**config.mk**
```make
export PLATFORM = asap7
export DESIGN_NAME = gpc_4t_ifetch_flat
export DESIGN_NICKNAME = d
export VERILOG_FILES = /design/src/rtl/gpc_4t_ifetch_pkg.sv /design/src/rtl/gpc_4t_ifetch_if.sv /design/src/rtl/gpc_4t_ifetch_rr_arb.sv /design/src/rtl/gpc_4t_ifetch.sv /design/src/flat_wrapper.sv
export SDC_FILE = /design/constraint.sdc
export NUM_CORES = 1
export LEC_CHECK = 0
export BUFFER_PORTS_ARGS = -buffer_cell BUFx3_ASAP7_75t_R
export CORE_AREA = 1 1 22.6 22.8
export CORNER = TC
export CTS_CLUSTER_SIZE = 14
export DETAILED_ROUTE_END_ITERATION = 16
export DIE_AREA = 0 0 23.6 23.8
export PLACE_DENSITY = 0.74
export SLEW_MARGIN = 30
export SYNTH_ARGS = -nofsm -noshare
export SYNTH_HDL_FRONTEND = slang
export SYNTH_SLANG_ARGS = --single-unit
```
**constraint.sdc**
```tcl
# times in ps, capacitances in fF
create_clock -name clock -period 580 [get_ports clock]
set_clock_uncertainty 10 [all_clocks]
set_input_delay 58 -clock clock [delete_from_list [all_inputs] [get_ports clock]]
set_output_delay 58 -clock clock [all_outputs]
set_load 0.5 [all_outputs]
```
**src/rtl/gpc_4t_ifetch_pkg.sv**
```systemverilog
// Shared types and sizes for the 4-thread GPC instruction-fetch front end.
package gpc_4t_ifetch_pkg;

  localparam int NUM_THREADS = 4;
  localparam int TID_W       = $clog2(NUM_THREADS);
  localparam int MSB_I_MEM   = 11;
  localparam int ADDR_W      = MSB_I_MEM - 1;

  typedef logic [TID_W-1:0] t_tid;

  typedef struct packed {
    logic        vld;
    t_tid        tid;
    logic [31:0] pc;
    logic [31:0] inst;
  } t_fetch_pkt;

  // Word address seen by the i-mem port; PC bits above MSB_I_MEM simply wrap.
  function automatic logic [ADDR_W-1:0] word_addr(input logic [31:0] pc);
    return ADDR_W'(pc >> 2);
  endfunction

endpackage

```
**src/rtl/gpc_4t_ifetch_if.sv**
```systemverilog
// Bundle of fetch-unit control, i-mem port a and decode-side signals.
interface gpc_4t_ifetch_if;
  import gpc_4t_ifetch_pkg::*;

  logic [NUM_THREADS-1:0]    thread_en;
  logic [32*NUM_THREADS-1:0] thread_rst_pc;
  logic                      redirect_valid;
  t_tid                      redirect_tid;
  logic [31:0]               redirect_pc;
  logic                      stall;
  logic [ADDR_W-1:0]         imem_address;
  logic                      imem_rden;
  logic [31:0]               imem_q;
  logic                      inst_valid;
  t_tid                      inst_tid;
  logic [31:0]               inst_pc;
  logic [31:0]               instruction;

  modport master (
    input  thread_en, thread_rst_pc, redirect_valid, redirect_tid, redirect_pc,
    input  stall, imem_q,
    output imem_address, imem_rden, inst_valid, inst_tid, inst_pc, instruction
  );

  modport slave (
    output thread_en, thread_rst_pc, redirect_valid, redirect_tid, redirect_pc,
    output stall, imem_q,
    input  imem_address, imem_rden, inst_valid, inst_tid, inst_pc, instruction
  );

endinterface

```
**src/rtl/gpc_4t_ifetch_rr_arb.sv**
```systemverilog
// Round-robin thread picker: grants the first requester after 'last', wrapping.
module gpc_4t_rr_arb
  import gpc_4t_ifetch_pkg::*;
(
  input  logic [NUM_THREADS-1:0] req,
  input  t_tid                   last,
  output t_tid                   gnt_tid,
  output logic                   gnt_vld
);

  t_tid idx;

  // Scan from last+1 around to last itself; the first requester found wins.
  always_comb begin
    gnt_tid = '0;
    gnt_vld = 1'b0;
    idx     = '0;
    for (int i = 1; i <= NUM_THREADS; i++) begin
      idx = last + t_tid'(i);
      if (!gnt_vld && req[idx]) begin
        gnt_vld = 1'b1;
        gnt_tid = idx;
      end
    end
  end

endmodule

```
**src/rtl/gpc_4t_ifetch.sv**
```systemverilog
// Instruction-fetch front end: per-thread PCs, round-robin issue to a
// registered-output i-mem, one-cycle delivery with a stall hold buffer.
module gpc_4t_ifetch
  import gpc_4t_ifetch_pkg::*;
(
  input logic             clock,
  input logic             rst,
  gpc_4t_ifetch_if.master bus
);

  logic [31:0]            pc [NUM_THREADS];
  t_tid                   rr_last;
  logic                   f2_vld;
  t_tid                   f2_tid;
  logic [31:0]            f2_pc;
  logic                   hold_vld;
  logic [31:0]            hold_q;

  logic [NUM_THREADS-1:0] cand;
  t_tid                   sel;
  logic                   sel_vld;
  logic                   kill;
  logic                   inst_valid_int;
  logic                   stall_eff;
  logic                   issue;
  t_fetch_pkt             out_pkt;

  // A thread being redirected this cycle is not a fetch candidate.
  always_comb begin
    cand = '0;
    for (int t = 0; t < NUM_THREADS; t++) begin
      cand[t] = bus.thread_en[t] &
                ~(bus.redirect_valid && (bus.redirect_tid == t_tid'(t)));
    end
  end

  gpc_4t_rr_arb u_arb (
    .req     (cand),
    .last    (rr_last),
    .gnt_tid (sel),
    .gnt_vld (sel_vld)
  );

  // Issue/deliver decisions; a stall only bites when something is on offer.
  always_comb begin
    kill           = bus.redirect_valid && (bus.redirect_tid == f2_tid);
    inst_valid_int = f2_vld & ~kill & ~rst;
    stall_eff      = bus.stall & inst_valid_int;
    issue          = sel_vld & ~stall_eff & ~rst;
    out_pkt        = '0;
    if (!rst) begin
      out_pkt.vld  = inst_valid_int;
      out_pkt.tid  = f2_tid;
      out_pkt.pc   = f2_pc;
      out_pkt.inst = hold_vld ? hold_q : bus.imem_q;
    end
  end

  assign bus.imem_rden    = issue;
  assign bus.imem_address = word_addr(pc[sel]);
  assign bus.inst_valid   = out_pkt.vld;
  assign bus.inst_tid     = out_pkt.tid;
  assign bus.inst_pc      = out_pkt.pc;
  assign bus.instruction  = out_pkt.inst;

  // Per-thread PCs: a redirect wins over the post-issue increment.
  always_ff @(posedge clock) begin
    if (rst) begin
      for (int t = 0; t < NUM_THREADS; t++)
        pc[t] <= bus.thread_rst_pc[32*t +: 32] & 32'hFFFF_FFFC;
    end else begin
      for (int t = 0; t < NUM_THREADS; t++) begin
        if (bus.redirect_valid && (bus.redirect_tid == t_tid'(t)))
          pc[t] <= bus.redirect_pc & 32'hFFFF_FFFC;
        else if (issue && (sel == t_tid'(t)))
          pc[t] <= pc[t] + 32'd4;
      end
    end
  end

  // Round-robin pointer and the F2 slot; F2 freezes while decode stalls.
  always_ff @(posedge clock) begin
    if (rst) begin
      rr_last <= t_tid'(NUM_THREADS - 1);
      f2_vld  <= 1'b0;
      f2_tid  <= '0;
      f2_pc   <= '0;
    end else if (issue) begin
      rr_last <= sel;
      f2_vld  <= 1'b1;
      f2_tid  <= sel;
      f2_pc   <= pc[sel];
    end else if (!stall_eff) begin
      f2_vld  <= 1'b0;
    end
  end

  // Capture the memory word on the first stall cycle since its output drops with rden.
  always_ff @(posedge clock) begin
    if (rst) begin
      hold_vld <= 1'b0;
      hold_q   <= '0;
    end else begin
      hold_vld <= stall_eff;
      if (stall_eff && !hold_vld)
        hold_q <= bus.imem_q;
    end
  end

endmodule

```
**src/flat_wrapper.sv**
```systemverilog
// flat-port wrapper written by rule: the top's interface ports become plain ports
module gpc_4t_ifetch_flat import gpc_4t_ifetch_pkg::*;
  (clock, rst, bus_thread_en, bus_thread_rst_pc, bus_redirect_valid, bus_redirect_tid, bus_redirect_pc, bus_stall, bus_imem_q, bus_imem_address, bus_imem_rden, bus_inst_valid, bus_inst_tid, bus_inst_pc, bus_instruction);
  gpc_4t_ifetch_if bus_i ();
  input logic clock;
  input logic rst;
  input wire logic [$bits(bus_i.thread_en)-1:0] bus_thread_en;
  input wire logic [$bits(bus_i.thread_rst_pc)-1:0] bus_thread_rst_pc;
  input wire logic [$bits(bus_i.redirect_valid)-1:0] bus_redirect_valid;
  input wire logic [$bits(bus_i.redirect_tid)-1:0] bus_redirect_tid;
  input wire logic [$bits(bus_i.redirect_pc)-1:0] bus_redirect_pc;
  input wire logic [$bits(bus_i.stall)-1:0] bus_stall;
  input wire logic [$bits(bus_i.imem_q)-1:0] bus_imem_q;
  output wire logic [$bits(bus_i.imem_address)-1:0] bus_imem_address;
  output wire logic [$bits(bus_i.imem_rden)-1:0] bus_imem_rden;
  output wire logic [$bits(bus_i.inst_valid)-1:0] bus_inst_valid;
  output wire logic [$bits(bus_i.inst_tid)-1:0] bus_inst_tid;
  output wire logic [$bits(bus_i.inst_pc)-1:0] bus_inst_pc;
  output wire logic [$bits(bus_i.instruction)-1:0] bus_instruction;
  assign bus_i.thread_en = bus_thread_en;
  assign bus_i.thread_rst_pc = bus_thread_rst_pc;
  assign bus_i.redirect_valid = bus_redirect_valid;
  assign bus_i.redirect_tid = bus_redirect_tid;
  assign bus_i.redirect_pc = bus_redirect_pc;
  assign bus_i.stall = bus_stall;
  assign bus_i.imem_q = bus_imem_q;
  assign bus_imem_address = bus_i.imem_address;
  assign bus_imem_rden = bus_i.imem_rden;
  assign bus_inst_valid = bus_i.inst_valid;
  assign bus_inst_tid = bus_i.inst_tid;
  assign bus_inst_pc = bus_i.inst_pc;
  assign bus_instruction = bus_i.instruction;
  gpc_4t_ifetch u_core (.clock(clock), .rst(rst), .bus(bus_i));
endmodule
```
==> impl_metrics.csv, run 1 <==
group,metric,value,unit
run_status,outcome,"complete, no violations",
synthesis,syn_area,184.7,um^2
global_routing,m2_usage,27.85,%
layout,stdcell_area,222.1,um^2
global_routing,grt_max_degree,94,
route,vias,17058,
place,port_buffers,267,
job,maxCapViolations,0,
sta,setup_viol,0,
route,first_pass_iters,4,
clocking,clk_latency,87,ps
clocking,tritoncts,"built",
synthesis,async_flop_share,0,%
worst_setup_path,r2r_slack,89,ps
sta,fmax,1953,MHz
sta,relSlewSlack,28.98,%
global_routing,globalRoutem3Util,23.97,%
clocking,cts_setup_buffers,0,
layout,nNetsFinal,1970,
sta,final_hold_viol_count,0,
synthesis,yosysWarningCount,1,
die,ios,280,
die,die_area,561.7,um^2
layout,antenna_cells,0,
worst_setup_path,path_class,"primary input to primary output",
layout,area_delta_synth_final,20.24,%
die,die_w,23.60,um
min_path,hold_class,"primary input to flop",
sta,worst_pin_slew,227.3,ps
clocking,cts_buffers,17,
power_and_ir_drop,pwr_density_cell,6880,nW/um^2
synthesis,synthTopCellsByArea,"DFFHQNx1, AND3x1, NAND2x1",
worst_setup_path,required,512,ps
die,start_util,39.69,%
power_and_ir_drop,p_leak,189.0,nW
clocking,path_clk_slew,16,ps
place,hpwl,4.621,mm
worst_setup_path,critPathLaunchType,"primary input",
global_routing,m4_usage,7.268,%
worst_setup_path,worstPathArrival,444,ps
global_routing,grt_usage,13.00,%
clocking,clkSinkCount,188,
synthesis,ys_seq_elements,188,
global_routing,grt_busiest_layer,"M2",
die,die_h,23.80,um
power_and_ir_drop,irDropWorstVdd,3846,uV
sta,finalCritPeriodShare,88.30,%
place,gp_congestion,0.6503,
place,placed_area,205.9,um^2
global_routing,grt_pass1_wl,8.873,mm
route,wirelength,6.224,mm
route,viasPerCell,8.788,
die,row_count,80,
sta,fin_setup_tns,0,ps
worst_setup_path,worstPathMaxFanout,26,
synthesis,synth_top_area_share,29.68,%
sta,slew_viol_final,0,
synthesis,syn-mean-instance-area,0.1234,um^2
synthesis,ys.flop_type,"DFFHQNx1",
synthesis,synthDistinctLibCells,36,
route,drc,0,
route,drt_iter0_markers,502,
die,coreArea,465.4,um^2
sta,rsz0062_at_grt,"false",
layout,nFillCells,2231,
clocking,h-tree-depth,4,
sta,period_needed,512.1,ps
route,ant_nets,0,
clocking,root_buffer,"BUFx8",
layout,drive_above_1_share,38.85,%
clocking,clockBufferDepth,2,
synthesis,yosysTopAreaCell,"DFFHQNx1",
global_routing,grt_overflow,0,
synthesis,synthCells,1497,
worst_setup_path,endpoint_kind,"primary output",
route,wire_per_inst,3.207,um
synthesis,ys_seq_area_share,29.68,%
global_routing,grt_pass1_vias,14912,
==> registers in the layout (all words and copies together) (netlist names) <==
name             count
u_core.f2_pc        30
u_core.f2_tid        2
u_core.f2_vld        1
u_core.hold_q       32
u_core.hold_vld      1
u_core.pc          120
u_core.rr_last       2
==> cells in the final DEF (no fill, tap or decap), types with 12 or more instances in the layout <==
cell	n
OA211x2	95
NOR2x1	60
OA22x2	24
OA21x2	36
NAND2x1	149
OAI22x1	24
AND3x1	156
OR3x1	63
AO221x1	28
AOI221x1	18
AO21x1	84
OAI21x1	62
OA222x2	13
AND2x2	25
OR4x1	60
INVx1	90
AOI21x1	32
OR5x1	12
AO32x1	35
BUFx2	84
OR2x2	35
XNOR2x2	26
DFFHQNx1	188
BUFx16f	18
BUFx3	291
==> Yosys cell counts, drive strengths merged (3+ instances only) <==
cell type	instances
DFFHQN	188
AND3	156
NAND2	149
BUF	131
OA211	95
INV	92
AO21	84
OR3	63
OAI21	62
NOR2	60
OR4	60
OA21	36
AO32	35
OR2	35
AOI21	32
AO221	28
XNOR2	26
AND2	25
OA22	24
OAI22	24
AOI221	18
OA222	13
OR5	12
AO22	9
XOR2	9
AOI22	7
OA31	7
AND5	4
AND4	3
NAND3	3
==> per-layer routing <==
metal	routed length, um	vias to the layer above
M1	-	6072
M2	1935	8901
M3	2771	1788
M4	1149	295
M5	367	2
M6	0	0
M7	0	-
==> logic make-up after synthesis <==
kind of cell | Yosys count | share of synthesized area (%)
flops | 188 | 29.68
buf+inv | 223 | 7.373
compound gates | 480 | 32.02
simple gates | 570 | 27.87
xor+xnor | 35 | 3.039
other cells | 1 | 0.02368
==> stage by stage <==
stage,setup slack (ps),utilization (%),power (mW),std cells,hold WS [ps]
after detailed placement,50.28,44.24,1.076,1822,46.57
after floorplan,129.0,-,0.9452,1498,42.89
after global routing,63.68,47.72,1.558,1941,0.07948
final,67.87,47.72,1.528,1941,2.862
after CTS,84.12,47.31,1.515,1927,0.2885
after global placement,53.68,44.24,1.071,1822,45.99
==> area by class of cell <==
type                       instances  area (um^2)  share of cell area, %
multi-input combinational       1085        116.2                  52.33
tie                                2      0.08748                0.03939
tap                              160        4.666                  2.101
clock inverter                     8        2.158                 0.9716
timing repair buffer             382        33.26                  14.98
clock buffer                      24        6.809                  3.066
inverter                          92        4.068                  1.832
sequential                       188        54.82                  24.68
==> final timing paths <==
| check | start | end | cells past startpoint |
|---|---|---|---|
| worst min register to register | u_core.pc[0][13] | u_core.pc[0][13] | 1 |
| worst min-delay path | bus_thread_rst_pc[74] | u_core.pc[2][10] | 4 |
| worst max-delay path | bus_redirect_tid[0] | bus_imem_address[8] | 10 |
| worst max register to register | u_core.f2_tid[1] | u_core.pc[3][2] | 7 |
==> worst max-delay path, stage by stage <==
cell	delay [ps]
BUFx3	27
NAND3x1	50
AND2x2	44
AOI221x1	27
OAI21x1	75
BUFx3	63
AND3x1	32
OR4x1	27
INVx1	12
BUFx3	18
==> power by group <==
part / switching [mW] / internal [mW]
clock network: 0.181 / 0.258
registers: 0.0919 / 0.493
logic: 0.247 / 0.257
==> timing repair <==
item,CTS,global route
gates resized for setup,0,0
hold endpoints to repair,66,10
hold buffers,73,10
(Power assumes the default switching activity.)
==> run 2: changes to the inputs <==
--- a/config.mk
+++ b/config.mk
@@ -5,12 +5,14 @@
 export SDC_FILE = /design/constraint.sdc
 export NUM_CORES = 1
 export LEC_CHECK = 0
+export ABC_AREA = 0
 export BUFFER_PORTS_ARGS = -buffer_cell BUFx3_ASAP7_75t_R
 export CORE_AREA = 1 1 22.6 22.8
 export CORNER = TC
 export CTS_CLUSTER_SIZE = 14
 export DETAILED_ROUTE_END_ITERATION = 16
 export DIE_AREA = 0 0 23.6 23.8
+export GPL_TIMING_DRIVEN = 0
 export PLACE_DENSITY = 0.74
 export SLEW_MARGIN = 30
 export SYNTH_ARGS = -nofsm -noshare
==> run 2 against run 1 <==
  * Sequential cell count unchanged
  * Sequential share of layout area fell by 0.59 points
  * Routed wire length increased by 13%
  * Critical endpoint is now bus_imem_address[0]
  * Core utilization is 1.2 points higher
  * Setup slack worse by 48 ps
  * Clock-buffer cell count did not move
  * Non-clock buffer count grew 91
==> impl_metrics.csv, run 2 (synthesis results as in run 1) <==
group,metric,value,unit
layout,mostFrequentLayoutCells,"BUFx3, BUFx2, DFFHQNx1",
power_and_ir_drop,switching_share,33.79,%
sta,fin_setup_tns,0,ps
worst_setup_path,endpoint_kind,"primary output",
sta,fmax,1786,MHz
power_and_ir_drop,pwr-share-clk,29.7,%
layout,top_register,"u_core.pc",
run_status,outcome,"complete, no violations",
route,highest_layer,"M7",
power_and_ir_drop,p_int,1.048,mW
sta,period_needed,559.8,ps
place,dp_cells,1923,
layout,drive_above_1_share,41.72,%
power_and_ir_drop,p_comb_share,33.8,%
power_and_ir_drop,p_leak,194.6,nW
route,ant_nets,0,
power_and_ir_drop,p_switching,534.9,uW
clocking,h-tree-depth,4,
die,row_count,80,
layout,area_delta_synth_final,23.16,%
route,wirelength,7.012,mm
die,coreArea,465.4,um^2
route,wl_m3,3.053,mm
layout,antenna_cells,0,
die,die_area,561.7,um^2
route,vias,18184,
sta,rsz0062_at_grt,"false",
route,drt_iter0_markers,583,
place,gp_congestion,0.6899,
sta,finalCritPeriodShare,96.52,%
route,drc,0,
clocking,path_clk_slew,15,ps
layout,stdcell_count,2032,
clocking,clockBufferDepth,2,
power_and_ir_drop,pwr_density_cell,6960,nW/um^2
die,die_h,23.80,um
global_routing,grt_pass1_vias,15773,
worst_setup_path,worstPathMaxFanout,10,
layout,stdcell_area,227.5,um^2
min_path,hold_class,"primary input to flop",
clocking,clkSinkCount,188,
die,start_util,39.69,%
place,hpwl,5.411,mm
worst_setup_path,worstPathArrival,492,ps
worst_setup_path,critPathLaunchType,"primary input",
die,die_w,23.60,um
sta,relSlewSlack,69.43,%
layout,largest_register_ffs,120,
clocking,clk_latency,84,ps
global_routing,grt_overflow,0,
route,wl_m4,1.349,mm
sta,final_hold_viol_count,0,
route,m2Wirelength,2.103,mm
layout,layout_commonest_cell,"BUFx3",
route,viasPerCell,8.949,
route,first_pass_iters,4,
power_and_ir_drop,p_total,1.583,mW
global_routing,grt_max_degree,18,
place,port_buffers,265,
worst_setup_path,required,512,ps
clocking,tritoncts,"built",
global_routing,grt_usage,14.57,%
global_routing,grt_pass1_wl,9.747,mm
sta,hold_ws,3.393,ps
clocking,cts_buffers,17,
die,ios,280,
sta,slew_viol_final,0,
job,maxCapViolations,0,
power_and_ir_drop,power.share.sequential,36.5,%
layout,nNetsFinal,2061,
sta,setup_viol,0,
power_and_ir_drop,irDropWorstVdd,5147,uV
sta,worst_pin_slew,97.81,ps
worst_setup_path,path_class,"primary input to primary output",
route,wire_per_inst,3.451,um
clocking,root_buffer,"BUFx8",
layout,reg.largest.list,"u_core.pc (120), u_core.hold_q (32), u_core.f2_pc (30)",
place,placed_area,212.6,um^2
==> run 2: changes by cell type in the layout (fill, tap and decap cells not counted), moves of 3 or more <==
cell / delta
BUFx2: +122
BUFx6f: -4
BUFx3: -23
BUFx4f: -3
==> run 2: power groups by stage <==
stage          combinational [mW]  sequential, mW  clock [mW]
2_1_floorplan               0.376           0.569           0
3_3_place_gp                0.510           0.584           0
3_5_place_dp                0.515           0.585           0
4_1_cts                     0.526           0.575       0.469
5_1_grt                     0.550           0.580       0.482
6_report                    0.535           0.578       0.470
==> run 2: through the flow <==
stage	setup slack [ps]	utilization, %
finish	20.18	48.88
CTS	37.13	48.77
detailed placement	37.61	45.68
global placement	39.46	45.68
global route	19.33	48.88
floorplan	129.0	-
==> run 2: final timing paths <==
kind,end,slack [ps],from,cells past startpoint
setup / recovery,bus_imem_address[0],20,bus_redirect_valid,12
hold / removal,u_core.pc[2][17],3,bus_thread_rst_pc[81],4
setup reg to reg,u_core.pc[3][31],93,u_core.pc[3][2],7
hold reg to reg,u_core.pc[0][13],47,u_core.pc[0][13],1
==> run 2: timing repair <==
item | 4_1_cts | 5_1_grt
hold buffers | 70 | 7
resized for setup | 0 | 0
setup buffers | 0 | 0
setup endpoints to repair | 0 | 0
hold endpoints to repair | 65 | 7
==> run 2: final cells by class <==
cell class | count | area [um^2]
clock inverter | 8 | 1.735
tie | 2 | 0.08748
fill | 2360 | 237.9
inverter | 92 | 4.024
buffer | 131 | 9.594
timing repair buffer | 342 | 28.80
tap | 160 | 4.666
clock buffer | 24 | 7.538
multi-input combinational | 1085 | 116.2
sequential | 188 | 54.82
==> run 2: metal layers <==
| layer | track usage [%] | up-vias |
|---|---|---|
| M1 | - | 6254 |
| M2 | 30.49 | 9525 |
| M3 | 26.61 | 1980 |
| M4 | 8.608 | 396 |
| M5 | 6.420 | 24 |
| M6 | 0 | 5 |
| M7 | 0 | - |
==> run 2: critical path: stages <==
cell and delay (ps):
BUFx2 30, NAND3x1 59, AND2x2 45, AOI221x1 28
OA21x2 32, BUFx2 34, BUFx2 48, BUFx2 44
AND3x1 28, OR4x1 44, INVx1 13, BUFx3 17
==> run 3: changes to the inputs <==
==> constraint.sdc (replaced) <==
# times in ps, capacitances in fF
create_clock -name clock -period 720 [get_ports clock]
set_clock_uncertainty 10 [all_clocks]
set_input_delay 72 -clock clock [delete_from_list [all_inputs] [get_ports clock]]
set_output_delay 72 -clock clock [all_outputs]
set_load 0.5 [all_outputs]
==> run 3 against run 2 <==
  * Die area unchanged
  * Via count decreased by 2.8%
  * Final area decreased by 2.3%
  * Critical path depth unchanged
  * Sequential cell count unchanged
  * Clock-buffer cell count unchanged
  * Sequential share of layout area increased by 0.58 points
  * First-iteration DRC count decreased by 3.1%
  * Non-clock buffer count decreased by 73
  * Total power decreased by 20%
  * Core utilization decreased by 1.1 points
  * Combinational power decreased by 21%
  * Critical path type unchanged
  * Critical endpoint unchanged
==> impl_metrics.csv, run 3 (synthesis results as in run 1) <==
group,metric,value,unit
die,die_area,561.7,um^2
layout,reg.largest.list,"u_core.pc (120), u_core.hold_q (32), u_core.f2_pc (30)",
worst_setup_path,worstSetupStartpoint,"bus_redirect_valid",
sta,hold_ws,3.733,ps
route,ant_nets,0,
die,die_w,23.60,um
sta,worst_pin_slew,97.35,ps
route,drt_iter0_markers,565,
place,gp_congestion,0.6899,
layout,nNetsFinal,1988,
layout,nFillCells,2396,
route,viasPerCell,9.022,
die,row_count,80,
place,port_buffers,265,
sta,fmax,1702,MHz
global_routing,grt_busiest_layer,"M2",
sta,fin_setup_tns,0,ps
route,first_pass_iters,6,
layout,largest_register_ffs,120,
layout,drive_above_1_share,39.36,%
clocking,ctsResizeCount,0,
die,coreArea,465.4,um^2
place,placed_area,212.6,um^2
route,drc,0,
die,start_util,39.69,%
clocking,clkSinkCount,188,
global_routing,grt_usage,14.44,%
global_routing,grt_pass1_vias,15480,
worst_setup_path,path_class,"primary input to primary output",
layout,multi_input_area,116.2,um^2
job,maxCapViolations,0,
min_path,hold_class,"primary input to flop",
sta,rsz0062_at_grt,"false",
clocking,tritoncts,"built",
die,ios,280,
worst_setup_path,worstPathArrival,506,ps
layout,antenna_cells,0,
die,die_h,23.80,um
global_routing,grt_max_degree,18,
route,wire_per_inst,3.549,um
clocking,path_clk_slew,15,ps
route,vias,17674,
run_status,outcome,"complete, no violations",
clocking,ctsHoldBuffers,2,
power_and_ir_drop,pwr_density_cell,5713,nW/um^2
route,wirelength,6.952,mm
sta,setup_viol,0,
worst_setup_path,critPathLaunchType,"primary input",
global_routing,m2_usage,30.20,%
global_routing,grt_overflow,0,
worst_setup_path,worstPathMaxFanout,10,
clocking,clk_latency,84,ps
worst_setup_path,required,638,ps
sta,finalCritPeriodShare,81.61,%
clocking,cts_buffers,17,
global_routing,globalRoutem3Util,26.31,%
layout,mostFrequentLayoutCells,"BUFx3, DFFHQNx1, AND3x1",
layout,top_register,"u_core.pc",
clocking,h-tree-depth,4,
worst_setup_path,r2r_slack,234,ps
layout,stdcell_area,222.2,um^2
sta,period_needed,587.6,ps
power_and_ir_drop,p_leak,189.6,nW
layout,area_delta_synth_final,20.28,%
worst_setup_path,r2r-start,"u_core.pc[3][2]",
clocking,root_buffer,"BUFx8",
sta,relSlewSlack,69.58,%
worst_setup_path,timing.rr.end,"u_core.pc[3][31]",
place,hpwl,5.411,mm
power_and_ir_drop,p_total,1.269,mW
clocking,clockBufferDepth,2,
worst_setup_path,reg2reg_depth,7,
global_routing,m4_usage,8.753,%
sta,slew_viol_final,0,
clocking,cts_setup_buffers,0,
min_path,holdPathStages,3,
layout,regArea,54.82,um^2
worst_setup_path,crit_end,"bus_imem_address[0]",
sta,final_hold_viol_count,0,
layout,utilization,47.74,%
layout,layout_commonest_cell,"BUFx3",
global_routing,grt_pass1_wl,9.634,mm
power_and_ir_drop,irDropWorstVdd,4767,uV
worst_setup_path,endpoint_kind,"primary output",
[run 3: changes by cell type in the layout (fill, tap and decap cells not counted), sizes merged]
cell	delta
BUF	-73
[run 3: area by class of cell]
type / instances / area share, %
inverter: 92 / 1.811
tap: 160 / 2.100
tie: 2 / 0.03938
clock inverter: 8 / 0.7810
sequential: 188 / 24.68
clock buffer: 24 / 3.393
multi-input combinational: 1085 / 52.31
buffer: 131 / 4.318
timing repair buffer: 269 / 10.57
[run 3: worst max-delay path, stage by stage]
cell      delay [ps]
BUFx2             30
NAND3x1           59
AND2x2            45
AOI221x1          27
OA21x2            32
BUFx2             35
BUFx2             48
BUFx2             44
AND3x1            27
OR4x1             44
INVx1             13
BUFx3             17
[run 3: how the worst min path moves through the flow]
stage,startpoint,slack (ps),end
after detailed placement,u_core.pc[0][13],46,u_core.pc[0][13]
after global placement,u_core.pc[0][13],46,u_core.pc[0][13]
after floorplan,u_core.pc[1][11],43,u_core.pc[1][11]
final,bus_thread_rst_pc[36],4,u_core.pc[1][4]
after global routing,bus_thread_rst_pc[47],0.8,u_core.pc[1][15]
after CTS,bus_thread_rst_pc[36],0.2,u_core.pc[1][4]
[run 3: routing by layer]
metal / wire [um] / vias up / share of wire (%)
M4: 1342 / 358 / 19
M7: 7 / - / 0.10
M5: 502 / 12 / 7.2
M3: 2996 / 1949 / 43
M2: 2093 / 9244 / 30
M1: - / 6108 / -
M6: 9 / 3 / 0.13
[run 3: report_power, final]
part	internal [mW]	switching (mW)	leakage, nW
logic	0.209	0.215	134
registers	0.397	0.0682	42.9
clock network	0.233	0.147	13.1
total	0.839	0.430	190
[run 3: per-stage QoR]
step,setup slack [ps],cells
6_report,132.4,1959
4_1_cts,149.1,1957
2_1_floorplan,241.0,1498
3_5_place_dp,149.6,1923
3_3_place_gp,151.5,1923
5_1_grt,130.8,1959
